[src/rtl/vc_sched_pkg.sv]
// Shared types and constants for the VC plane scheduler.
package vc_sched_pkg;

    typedef enum logic {
        IDLE = 1'b0,
        HOLD = 1'b1
    } sched_state_t;

    localparam int W_PLANE0_DEF = 3;
    localparam int W_OTHER_DEF  = 1;

    // Index width for n planes, never narrower than one bit.
    function automatic int idx_width(input int n);
        return (n <= 2) ? 1 : $clog2(n);
    endfunction

endpackage

[src/rtl/rr_next_pick.sv]
// Combinational wrap-around search: first set bit of elig at or above start.
module rr_next_pick
    import vc_sched_pkg::*;
#(
    parameter int VC    = 4,
    parameter int IDX_W = idx_width(VC)
) (
    input  logic [VC-1:0]    elig,
    input  logic [IDX_W-1:0] start,
    output logic             found,
    output logic [IDX_W-1:0] idx
);

    logic [IDX_W-1:0] pos;

    // Scan from farthest to nearest offset so the nearest hit is written last.
    always_comb begin
        found = 1'b0;
        idx   = '0;
        pos   = '0;
        for (int k = VC - 1; k >= 0; k--) begin
            pos = IDX_W'((int'(start) + k) % VC);
            if (elig[pos]) begin
                found = 1'b1;
                idx   = pos;
            end
        end
    end

endmodule

[src/rtl/vc_plane_scheduler.sv]
// Weighted, credit-aware round-robin selection of the active VC plane.
//
//   state | meaning
//   IDLE  | no plane granted, search from the pointer
//   HOLD  | plane planeSel owns the datapath, holdCnt cycles remain
module vc_plane_scheduler
    import vc_sched_pkg::*;
#(
    parameter int VC       = 4,
    parameter int WEIGHT_W = 4,
    parameter int IDX_W    = idx_width(VC)
) (
    input  logic                   clk,
    input  logic                   rst,
    input  logic [VC-1:0]          vcRequest,
    input  logic [VC-1:0]          vcCredit,
    input  logic [VC*WEIGHT_W-1:0] weightCfg,
    input  logic                   cfgLoad,
    output logic [IDX_W-1:0]       planeSel,
    output logic [VC-1:0]          planeOneHot,
    output logic                   planeValid,
    output logic                   planeSwitch
);

    sched_state_t        state, state_nxt;
    logic [WEIGHT_W-1:0] weight [VC];
    logic [WEIGHT_W-1:0] holdCnt, cnt_nxt;
    logic [IDX_W-1:0]    ptr, ptr_nxt;
    logic [IDX_W-1:0]    sel_nxt;
    logic [VC-1:0]       onehot_nxt;
    logic                switch_nxt;
    logic [VC-1:0]       elig;
    logic [IDX_W-1:0]    search_start;
    logic [IDX_W-1:0]    cur_plus1;
    logic                pick_found;
    logic [IDX_W-1:0]    pick_idx;

    assign planeValid = (state == HOLD);
    assign cur_plus1  = (planeSel == IDX_W'(VC - 1)) ? '0 : planeSel + IDX_W'(1);

    // A plane competes only with a flit, a credit and a non-zero weight.
    always_comb begin
        elig = '0;
        for (int i = 0; i < VC; i++) begin
            elig[i] = vcRequest[i] & vcCredit[i] & (weight[i] != '0);
        end
    end

    // IDLE searches from the pointer; HOLD searches from the plane after cur.
    always_comb begin
        search_start = (state == IDLE) ? ptr : cur_plus1;
    end

    rr_next_pick #(
        .VC    (VC),
        .IDX_W (IDX_W)
    ) u_pick (
        .elig  (elig),
        .start (search_start),
        .found (pick_found),
        .idx   (pick_idx)
    );

    // Next-state and next-output decision.
    always_comb begin
        state_nxt  = state;
        sel_nxt    = planeSel;
        cnt_nxt    = holdCnt;
        ptr_nxt    = ptr;
        switch_nxt = 1'b0;
        case (state)
            IDLE: begin
                if (pick_found) begin
                    state_nxt  = HOLD;
                    sel_nxt    = pick_idx;
                    cnt_nxt    = weight[pick_idx] - WEIGHT_W'(1);
                    ptr_nxt    = (pick_idx == IDX_W'(VC - 1)) ? '0 : pick_idx + IDX_W'(1);
                    switch_nxt = 1'b1;
                end
            end
            HOLD: begin
                if (elig[planeSel] && (holdCnt != '0)) begin
                    cnt_nxt = holdCnt - WEIGHT_W'(1);
                end else if (pick_found) begin
                    sel_nxt    = pick_idx;
                    cnt_nxt    = weight[pick_idx] - WEIGHT_W'(1);
                    ptr_nxt    = (pick_idx == IDX_W'(VC - 1)) ? '0 : pick_idx + IDX_W'(1);
                    switch_nxt = (pick_idx != planeSel);
                end else begin
                    state_nxt = IDLE;
                    sel_nxt   = '0;
                    cnt_nxt   = '0;
                end
            end
            default: state_nxt = IDLE;
        endcase
        onehot_nxt = (state_nxt == HOLD) ? (VC'(1) << sel_nxt) : '0;
    end

    // State, grant outputs and hold counter.
    always_ff @(posedge clk or posedge rst) begin
        if (rst) begin
            state       <= IDLE;
            planeSel    <= '0;
            planeOneHot <= '0;
            planeSwitch <= 1'b0;
            holdCnt     <= '0;
            ptr         <= '0;
        end else begin
            state       <= state_nxt;
            planeSel    <= sel_nxt;
            planeOneHot <= onehot_nxt;
            planeSwitch <= switch_nxt;
            holdCnt     <= cnt_nxt;
            ptr         <= ptr_nxt;
        end
    end

    // Weight registers; a grant on the load edge still sees the old values.
    always_ff @(posedge clk or posedge rst) begin
        if (rst) begin
            for (int i = 0; i < VC; i++) begin
                weight[i] <= (i == 0) ? WEIGHT_W'(W_PLANE0_DEF) : WEIGHT_W'(W_OTHER_DEF);
            end
        end else if (cfgLoad) begin
            for (int i = 0; i < VC; i++) begin
                weight[i] <= weightCfg[i*WEIGHT_W +: WEIGHT_W];
            end
        end
    end

endmodule
[config.mk]
export PLATFORM = asap7
export DESIGN_NAME = vc_plane_scheduler
export DESIGN_NICKNAME = d
export VERILOG_FILES = /design/src/rtl/vc_sched_pkg.sv /design/src/rtl/rr_next_pick.sv /design/src/rtl/vc_plane_scheduler.sv
export SDC_FILE = /design/constraint.sdc
export NUM_CORES = 1
export LEC_CHECK = 0
export BUFFER_PORTS_ARGS = -buffer_cell BUFx2_ASAP7_75t_R
export CELL_PAD_IN_SITES_DETAIL_PLACEMENT = 2
export CELL_PAD_IN_SITES_GLOBAL_PLACEMENT = 2
export CORE_UTILIZATION = 40
export CORNER = TC
export DETAILED_ROUTE_END_ITERATION = 8
export GPL_ROUTABILITY_DRIVEN = 0
export GPL_TIMING_DRIVEN = 1
export PLACE_DENSITY = 0.94
export SLEW_MARGIN = 30
export SYNTH_ARGS = -nofsm -noshare
export SYNTH_HDL_FRONTEND = slang
export SYNTH_SLANG_ARGS = --single-unit
[constraint.sdc]
# times in ps, capacitances in fF
create_clock -name clk -period 995 [get_ports clk]
set_clock_uncertainty 5 [all_clocks]
set_input_delay 149.25 -clock clk [delete_from_list [all_inputs] [get_ports clk]]
set_output_delay 149.25 -clock clk [all_outputs]
set_load 2 [all_outputs]
==> flow_summary.json, run 1 <==
{
  "status": "finished, final reports clean",
  "ant_nets": 0,
  "synth_area_per_cell_sq_um": 0.1385,
  "dp_cells": 319,
  "critical-path-slowest-cell": "DFFASRHQNx1",
  "required_ps": 1024,
  "worstPathCellList": "INVx1 -> AND2x2 -> OA33x2 -> AO22x1 -> INVx1 -> AO221x1 -> OA21x2 -> XOR2x2 -> OAI21x1",
  "holdBufCountCts": 0,
  "post_drt_via_cell_ratio": 6.031,
  "hold_viol_final": 0,
  "row_count": 30,
  "p_comb_share_pct": 52.4,
  "dr.pass1.iters": 3,
  "grt_pass1_vias": 2109,
  "wire_per_inst_um": 1.841,
  "cts_tree": "built",
  "p_leak_nw": 21.01,
  "synth_cell_type_count": 35,
  "relSlewSlack_pct": 58.94,
  "clock_latency_ps": 51,
  "power.internal_mw": 0.1025,
  "critical_path.most_common_cell": "INVx1",
  "path_clk_slew_ps": 28,
  "timing.final.crit_share_pct": 45.08,
  "drive_gt1_share_pct": 38.20,
  "timing.fmax_mhz": 2229,
  "cts-buffers-inserted": 5,
  "timing.setup.tns_ps": 0,
  "crit_fanout": 13,
  "die_area_sq_um": 107.4,
  "diodes": 0,
  "h-tree-depth": 2,
  "cts-resized-gates": 0,
  "numPortBuffers": 34,
  "switching_share_pct": 38.62,
  "root_buffer": "BUFx2",
  "p_sw_mw": 0.06454,
  "p_per_area_nw_per_um2": 4944,
  "hp-class": "reg -> reg",
  "fillCellCount": 461,
  "critical_path_class": "reg -> reg",
  "cts_buffer_depth": 2,
  "fin_cells": 327,
  "start_util_pct": 41.54,
  "pwr-share-clk_pct": 15.4,
  "yosysWarnings": 1,
  "dieWidth_um": 10.36,
  "syn2layout_area_growth_pct": 20.79,
  "worst_slew_pin_slew_ps": 131.4,
  "critPathLaunchType": "flip-flop",
  "drc": 0,
  "track_usage_pct": 7.179,
  "routed_wl_um": 602,
  "period_minus_slack_ps": 448.6,
  "ios": 35,
  "grt_pass1_wl_um": 982,
  "final_util_pct": 50.17,
  "postCtsSetupBuffers": 0,
  "syn_area_sq_um": 27.98,
  "setup_viol": 0,
  "cap_viol_max_count": 0,
  "crit_path_end_kind": "flip-flop",
  "dp_hpwl_um": 493.6,
  "overflow": 0,
  "syn_inst": 202,
  "ys_ff_latch": 30,
  "grt_max_degree": 33,
  "cts.sinks": 30,
  "ys_seq_area_share_pct": 40.65,
  "dr_total_vias": 1972,
  "critical_path_arrival_ps": 478,
  "final_nets": 293,
  "p_seq_share_pct": 32.2,
  "drt_iter0_drc": 42,
  "core_sq_um": 67.36,
  "rsz0062_at_grt": "false",
  "max_stage_delay_ps": 109,
  "die_y_um": 10.36,
  "slew_viol_final": 0,
  "ir_drop_mv": 0.8687
}
[cell families after synthesis]
kind of cell / after synthesis / synth area share, %
xor+xnor: 8 / 4.690
compound gates: 61 / 25.74
simple gates: 70 / 22.51
buf+inv: 32 / 6.253
other cells: 1 / 0.1563
flops: 30 / 40.65
[metrics by stage]
step	power (mW)	hold WS (ps)	cell area [sq um]	setup slack, ps
after floorplan	0.1304	62.86	29.25	562.8
after global placement	0.1407	66.08	32.97	533.0
after detailed placement	0.1423	67.72	32.98	527.0
after CTS	0.1680	66.73	33.80	549.6
after global routing	0.1734	69.58	33.80	535.7
final	0.1671	66.84	33.80	546.4
[per-layer routing]
| metal | GRT usage [%] | vias up | routed length, um |
|---|---|---|---|
| M5 | 1.973 | 0 | 20 |
| M4 | 2.752 | 18 | 40 |
| M1 | - | 778 | - |
| M7 | 0 | - | 0 |
| M3 | 15.90 | 81 | 327 |
| M6 | 0 | 0 | 0 |
| M2 | 14.06 | 1095 | 214 |
[registers in the layout, indices dropped and copies added, names as in the netlist]
| signal | count |
|---|---|
| holdCnt | 4 |
| planeOneHot | 4 |
| planeSel | 2 |
| planeSwitch | 1 |
| planeValid | 1 |
| ptr | 2 |
| weight | 16 |
[critical path, delay by kind of cell, from the launching register on]
kind | cells | cell delay (ps)
and+or+nand+nor | 1 | 38
AOI/OAI and AO/OA | 5 | 169
DFF | 1 | 109
buffers and inverters | 2 | 78
xor gates and xnor gates | 1 | 29
[path summary, 6_finish.rpt]
check	startpoint	end	slack, ps	depth (start not counted)
setup reg to reg	planeValid$_DFF_PP0_	holdCnt[2]$_DFFE_PP0P_	546	9
hold / removal	holdCnt[3]$_DFFE_PP0P_	holdCnt[3]$_DFFE_PP0P_	67	2
hold reg to reg	holdCnt[3]$_DFFE_PP0P_	holdCnt[3]$_DFFE_PP0P_	67	2
max in group asynchronous	rst	weight[12]$_DFFE_PP1P_	808	3
min in group asynchronous	rst	weight[10]$_DFFE_PP0P_	124	3
setup / recovery	planeValid$_DFF_PP0_	holdCnt[2]$_DFFE_PP0P_	546	9
[Yosys cell counts]
cell type    instances  share of area [%]
XNOR2x2              4                2.3
AO31x2               1               0.83
OR3x1                5                1.6
OA31x2               1               0.78
BUFx6f               1               0.52
AO22x1               1               0.47
XNOR2x1              1               0.63
AO32x1               1               0.42
OA33x2               1               0.52
BUFx3                1               0.31
AO221x1              3                1.6
AND4x1               5                1.8
XOR2x2               2                1.1
INVx2                1               0.21
BUFx2                5                1.3
OA21x2              27                9.8
OA211x2              3                1.3
AND3x2               1               0.36
NOR2x1               6                1.9
INVx1               23                3.6
TIEHIx1              1               0.16
XOR2x1               1               0.63
AND2x2               8                2.5
AND2x4               1               0.52
OR4x1                2               0.73
AO21x1              13                4.1
DFFASRHQNx1         30                 41
AOI221x1             4                2.9
NAND2x1             34                 11
AO221x2              1               0.57
OR2x2                5                1.6
AO211x2              1               0.83
AND3x1               3               0.94
OAI21x1              4                1.7
INVx4                1               0.31
[layout make-up]
class / count / area, sq um / area share, %
multi-input combinational: 139 / 14.81 / 43.83
timing repair buffer: 35 / 2.566 / 7.593
tap: 60 / 1.750 / 5.177
inverter: 25 / 1.166 / 3.451
tie: 30 / 1.312 / 3.883
clock buffer: 8 / 0.8165 / 2.416
sequential: 30 / 11.37 / 33.65
[layout by cell type, fill, tap and decap left out, drive strengths merged]
master,count
AO221,4
BUF,43
OA31,1
OA211,3
OR3,5
OR4,2
NOR2,6
AOI221,4
TIEHI,30
XOR2,3
AO22,1
XNOR2,5
AND4,5
AO21,13
AO31,1
OA33,1
AO211,1
NAND2,34
AND3,4
INV,25
OA21,27
OR2,5
DFFASRHQN,30
AND2,9
OAI21,4
AO32,1
[power groups by stage]
stage / logic (mW) / registers [mW] / clock network (mW)
final: 0.0876 / 0.0538 / 0.0257
after detailed placement: 0.0873 / 0.0550 / 0
after global routing: 0.0917 / 0.0545 / 0.0272
after floorplan: 0.0787 / 0.0517 / 0
after CTS: 0.0878 / 0.0540 / 0.0262
after global placement: 0.0859 / 0.0548 / 0
(Power assumes the default switching activity.)
==> run 2, diff against run 1 <==
--- a/config.mk
+++ b/config.mk
@@ -5,15 +5,16 @@
 export SDC_FILE = /design/constraint.sdc
 export NUM_CORES = 1
 export LEC_CHECK = 0
+export ABC_AREA = 1
 export BUFFER_PORTS_ARGS = -buffer_cell BUFx2_ASAP7_75t_R
 export CELL_PAD_IN_SITES_DETAIL_PLACEMENT = 2
 export CELL_PAD_IN_SITES_GLOBAL_PLACEMENT = 2
-export CORE_UTILIZATION = 40
+export CORE_UTILIZATION = 38
 export CORNER = TC
 export DETAILED_ROUTE_END_ITERATION = 8
 export GPL_ROUTABILITY_DRIVEN = 0
 export GPL_TIMING_DRIVEN = 1
-export PLACE_DENSITY = 0.94
+export PLACE_DENSITY = 0.91
 export SLEW_MARGIN = 30
 export SYNTH_ARGS = -nofsm -noshare
 export SYNTH_HDL_FRONTEND = slang
==> constraint.sdc (replaced) <==
# times in ps, capacitances in fF
create_clock -name clk -period 440 [get_ports clk]
set_clock_uncertainty 5 [all_clocks]
set_input_delay 66 -clock clk [delete_from_list [all_inputs] [get_ports clk]]
set_output_delay 66 -clock clk [all_outputs]
set_load 2 [all_outputs]
==> run 2 against run 1 <==
The run now ends with negative setup slack unresolved. Synthesized cell count grew 40%. Sequential share of layout area decreased by 9.0 points. Cell count up 43%. Core utilization up 0.65 points. Register-to-register slack lost 550 ps. Critical path type unchanged. Largest cell class unchanged.
==> flow_summary.json, run 2 <==
{
  "diodes": 0,
  "whs_ps": 21.08,
  "async_flop_share_pct": 100.0,
  "dp_cells": 442,
  "regToRegEndpoint": "holdCnt[1]$_DFFE_PP0P_",
  "dr.pass1.iters": 3,
  "yosysWarnings": 1,
  "row_count": 35,
  "worstPathCellList": "BUFx3 -> INVx4 -> AOI21x1 -> AOI21x1 -> XOR2x2 -> NOR2x2 -> OAI21x1 -> BUFx6f -> NAND3x2 -> BUFx6f -> AOI21x1 -> OAI21x1 -> AND2x4 -> NOR2x1 -> OAI21x1 -> AOI22x1",
  "grt_pass1_vias": 2872,
  "ys_ff_latch": 30,
  "drc": 0,
  "max_stage_delay_ps": 77,
  "dieWidth_um": 11.66,
  "ant_nets": 0,
  "h-tree-depth": 2,
  "critical_path_arrival_ps": 472,
  "relSlewSlack_pct": 57.64,
  "numPortBuffers": 34,
  "rsz0062_at_grt": "true",
  "path_clk_slew_ps": 33,
  "hold_viol_final": 0,
  "seqCellArea_sq_um": 11.37,
  "hp-class": "in -> reg",
  "biggestRegsByFlops": "weight: 16 flops, holdCnt: 4 flops, planeOneHot: 4 flops",
  "crit_fanout": 8,
  "synth_cell_type_count": 29,
  "period_minus_slack_ps": 445.0,
  "post_drt_via_cell_ratio": 5.974,
  "grt_pass1_wl_um": 1351,
  "synth_top_area_cell": "DFFASRHQNx1",
  "ys_seq_area_share_pct": 32.06,
  "dp_hpwl_um": 687.6,
  "timing.fmax_mhz": 2247,
  "timing.final.crit_share_pct": 101.1,
  "grt_max_degree": 33,
  "synth_area_per_cell_sq_um": 0.1253,
  "multi_input_area_sq_um": 21.32,
  "top_register": "weight",
  "routed_wl_um": 928,
  "dr_total_vias": 2802,
  "die_y_um": 11.66,
  "syn_area_sq_um": 35.47,
  "yosys-top-cells-count": "38 x INVx1, 31 x NAND2x1, 31 x NOR2x1, 31 x OAI21x1",
  "wire_per_inst_um": 1.979,
  "ff2ff_path_depth": 16,
  "holdPathStages": 2,
  "cts-buffers-inserted": 5,
  "failed_checks": "negative setup slack",
  "worstHoldEndpoint": "weight[11]$_DFFE_PP0P_",
  "slew_viol_final": 0,
  "crit_path_end_kind": "flip-flop",
  "ios": 35,
  "rrSetupSlack_ps": -5,
  "setup_viol": 5,
  "clock_latency_ps": 53,
  "syn2layout_area_growth_pct": 30.13,
  "drt_iter0_drc": 34,
  "die_area_sq_um": 136.0,
  "hp-start": "weightCfg[7]",
  "drive_gt1_share_pct": 34.84,
  "layout_commonest_cell": "BUFx3",
  "ys_top_cells_by_area": "DFFASRHQNx1 32%, OAI21x1 10%, AOI21x1 9.9%, NAND2x1 7.6%, NOR2x1 7.6%",
  "fin_cells": 469,
  "track_usage_pct": 7.771,
  "timing.final.ws_setup_ps": -5.032,
  "cap_viol_max_count": 0,
  "holdBufCountCts": 0,
  "largest_register_ffs": 16,
  "cpLargestDelayFamily": "compound AO/OA/AOI/OAI gates",
  "status": "finished, violations left",
  "fillCellCount": 646,
  "required_ps": 467,
  "critical_path_class": "reg -> reg",
  "worst_slew_pin_slew_ps": 135.6,
  "timing.rr.start": "planeSel[0]$_DFF_PP0_",
  "syn_inst": 283,
  "core_sq_um": 90.83,
  "worst-path-buf-inv": 4,
  "final_nets": 425,
  "cts_tree": "built",
  "cts_buffer_depth": 2,
  "cts.sinks": 30,
  "synthFlopType": "DFFASRHQNx1",
  "start_util_pct": 39.05,
  "layout_common_cells": "45 x BUFx3, 41 x BUFx2, 38 x INVx1",
  "yosys.area.top_type_share_pct": 32.06,
  "critPathLaunchType": "flip-flop",
  "critical-path-slowest-cell": "DFFASRHQNx1",
  "yosysMostFrequentCell": "INVx1",
  "root_buffer": "BUFx2",
  "overflow": 0
}
## run 2: cell types whose count changed after synthesis, moves of 15 or more
cell     change
AOI21x1     +30
OAI21x1     +27
NOR2x1      +25
OA21x2      -21
AO21x1      +17
INVx1       +15
## run 2: what timing repair did
| item | 4_1_cts | 5_1_grt |
|---|---|---|
| resized for setup | 0 | 3 |
| cloned | 0 | 0 |
| setup endpoints to repair | 3 | 9 |
| pin swaps | 3 | 12 |
| setup buffers | 5 | 14 |
## run 2: how the worst max path moves through the flow
stage	slack [ps]	startpoint	cells past startpoint	to
floorplan	9	planeValid$_DFF_PP0_	14	holdCnt[3]$_DFFE_PP0P_
global placement	3	planeValid$_DFF_PP0_	16	holdCnt[3]$_DFFE_PP0P_
detailed placement	-5	planeValid$_DFF_PP0_	16	holdCnt[3]$_DFFE_PP0P_
CTS	0.4	planeSel[0]$_DFF_PP0_	16	holdCnt[3]$_DFFE_PP0P_
global route	-20	planeSel[0]$_DFF_PP0_	16	holdCnt[1]$_DFFE_PP0P_
finish	-5	planeSel[0]$_DFF_PP0_	16	holdCnt[1]$_DFFE_PP0P_
## run 2: cells by family after synthesis
| kind of cell | after synthesis | share of synthesized area, % |
|---|---|---|
| compound gates | 101 | 30.66 |
| simple gates | 94 | 26.39 |
| xor+xnor | 5 | 2.261 |
| other cells | 1 | 0.1233 |
| buf+inv | 52 | 8.508 |
| flops | 30 | 32.06 |
## run 2: cell type report
cell class / instances / area share [%]
Multi-Input combinational cell: 200 / 46.18
Sequential cell: 30 / 24.64
Timing Repair Buffer: 85 / 15.79
Inverter: 46 / 4.864
Tap cell: 70 / 4.422
Tie cell: 30 / 2.843
Clock buffer: 7 / 1.105
Clock inverter: 1 / 0.1579
## run 2: metrics by stage
step,TNS (ps),setup slack (ps),util [%],instance area [sq um]
4_1_cts,0,0.4169,49.17,44.66
3_3_place_gp,0,3.400,47.91,43.52
5_1_grt,-103.6,-19.90,50.82,46.16
6_report,-14.03,-5.032,50.82,46.16
3_5_place_dp,-6.536,-4.560,47.91,43.52
2_1_floorplan,0,9.375,-,36.74
## run 2: metal layers
metal / global-route usage (%) / routed length, um / vias up
M6: 0 / 0 / 0
M3: 18.03 / 513 / 82
M1: - / - / 1110
M4: 2.365 / 49 / 24
M2: 15.47 / 343 / 1586
M5: 1.408 / 22 / 0
M7: 0 / 0 / -
Power of run 2 is left out: the tool's default activity adds up to more than one toggle a clock period on the data nets, which glitch-free logic cannot reach.
==> run 3, diff against run 2 <==
--- a/config.mk
+++ b/config.mk
@@ -15,6 +15,7 @@
 export GPL_ROUTABILITY_DRIVEN = 0
 export GPL_TIMING_DRIVEN = 1
 export PLACE_DENSITY = 0.91
+export REMOVE_ABC_BUFFERS = 1
 export SLEW_MARGIN = 30
 export SYNTH_ARGS = -nofsm -noshare
 export SYNTH_HDL_FRONTEND = slang
==> run 3 against run 2 <==
Core utilization hardly changed. Global-route usage rose by 1.3 points. Critical endpoint is now holdCnt[3]$_DFFE_PP0P_. Fmax fell by 1.2%. Non-clock buffer count is 5 lower. Die area did not move. Flip-flop and latch count stayed put. Design area hardly changed. First-iteration DRC count rose by 50%. The flow still finishes with violations (negative setup slack). Critical path depth unchanged.
==> flow_summary.json, run 3 (synthesis results as in run 2) <==
{
  "status": "finished, violations left",
  "failed_checks": "negative setup slack",
  "dp_hpwl_um": 705.2,
  "biggestRegsByFlops": "weight: 16 flops, holdCnt: 4 flops, planeOneHot: 4 flops",
  "multi_input_area_sq_um": 21.30,
  "grt_pass1_wl_um": 1549,
  "drt_iter0_drc": 51,
  "cts_tree": "built",
  "ant_nets": 0,
  "worst_slew_pin_slew_ps": 137.8,
  "dr_total_vias": 2848,
  "critical_path.most_common_cell": "AOI21x1",
  "numPortBuffers": 34,
  "crit_path_end_kind": "flip-flop",
  "drc": 0,
  "cts_buffer_depth": 2,
  "dr.pass1.iters": 3,
  "timing.fmax_mhz": 2221,
  "critical-path-slowest-cell": "DFFASRHQNx1",
  "wire_per_inst_um": 2.239,
  "cts-buffers-inserted": 5,
  "h-tree-depth": 2,
  "root_buffer": "BUFx2",
  "layout_common_cells": "39 x BUFx2, 38 x INVx1, 38 x BUFx3, 31 x NOR2x1, 31 x OAI21x1",
  "final_util_pct": 50.79,
  "start_util_pct": 39.05,
  "required_ps": 472,
  "cts.sinks": 30,
  "grt_pass1_vias": 2925,
  "crit_fanout": 7,
  "largest_register_ffs": 16,
  "placed_area_sq_um": 43.05,
  "slew_viol_final": 0,
  "final_nets": 420,
  "row_count": 35,
  "rsz0062_at_grt": "true",
  "design_area_sq_um": 46.13,
  "critical_path_class": "reg -> reg",
  "diodes": 0,
  "dpl_worst_slack_ps": -10.27,
  "clock_latency_ps": 52,
  "fillCellCount": 642,
  "cap_viol_max_count": 0,
  "setup_viol": 3,
  "critPathLaunchType": "flip-flop",
  "overflow": 0,
  "dieWidth_um": 11.66,
  "core_sq_um": 90.83,
  "track_usage_pct": 9.106,
  "top_register": "weight",
  "ios": 35,
  "die_area_sq_um": 136.0,
  "hp-class": "in -> reg",
  "hold_viol_final": 0,
  "timing.final.ws_setup_ps": -10.24,
  "post_drt_via_cell_ratio": 6.138,
  "routed_wl_um": 1039,
  "drive_gt1_share_pct": 34.01,
  "critical_path_arrival_ps": 482,
  "max_stage_delay_ps": 85,
  "relSlewSlack_pct": 56.95,
  "layout_commonest_cell": "BUFx2",
  "die_y_um": 11.66,
  "period_minus_slack_ps": 450.2,
  "seqCellArea_sq_um": 11.37,
  "grt_max_degree": 33,
  "path_clk_slew_ps": 31,
  "timing.final.crit_share_pct": 102.3,
  "worstPathCellList": "BUFx6f -> INVx4 -> AOI21x1 -> AOI21x1 -> BUFx3 -> AOI21x1 -> NOR2x1 -> OAI21x1 -> BUFx3 -> NAND3x2 -> AOI21x1 -> OAI21x1 -> AND2x4 -> NAND3x2 -> AND2x4 -> OAI21x1",
  "syn2layout_area_growth_pct": 30.05
}
==> run 3: cell types whose count changed in the layout (fill, tap and decap cells not counted), sizes merged <==
cell | previous run | this run
BUF | 92 | 88
INV | 47 | 46
==> run 3: area by class of cell <==
cell class / count / share of cell area [%]
clock buffers: 8 / 1.928
inverters: 46 / 4.867
multi-input cells: 200 / 46.18
flip-flops and latches: 30 / 24.65
well taps: 70 / 4.425
tie cells: 30 / 2.845
repair buffers: 80 / 15.11
==> run 3: timing repair <==
action	CTS	global route
setup endpoints to repair	7	8
setup buffers	7	13
pin swaps	4	14
gates resized for setup	2	2
hold buffers	0	0
==> run 3: routing by layer <==
metal	global-route usage [%]	wire, um	up-vias
M4	1.862	46	31
M6	0	0	0
M7	0	0	-
M3	21.33	600	107
M2	18.57	361	1609
M1	-	-	1101
M5	1.806	30	0
==> run 3: worst max-delay path: cells and delay by family, from the launching register on <==
kind | cells | cell delay [ps]
compound gates | 7 | 131
buf+inv | 4 | 99
flops | 1 | 85
simple gates | 5 | 110
==> run 3: stage by stage <==
stage | std cells | TNS [ps] | hold WS [ps]
CTS | 451 | 0 | 22.74
floorplan | 306 | -229.3 | 58.54
finish | 464 | -25.93 | 23.54
detailed placement | 436 | -19.05 | 62.29
global placement | 436 | -1.261 | 60.41
global route | 464 | -128.2 | 20.79
==> run 3: final timing paths <==
path	startpoint	to	slack [ps]	cells after the start
max	planeSel[0]$_DFF_PP0_	holdCnt[3]$_DFFE_PP0P_	-10	16
min	weightCfg[11]	weight[7]$_DFFE_PP0P_	24	2
min reg2reg	holdCnt[3]$_DFFE_PP0P_	holdCnt[3]$_DFFE_PP0P_	60	3
max reg2reg	planeSel[0]$_DFF_PP0_	holdCnt[3]$_DFFE_PP0P_	-10	16
max in group asynchronous	rst	weight[8]$_DFFE_PP1P_	294	3
min in group asynchronous	rst	weight[1]$_DFFE_PP0P_	28	2
Power of run 3 is left out for the same reason.
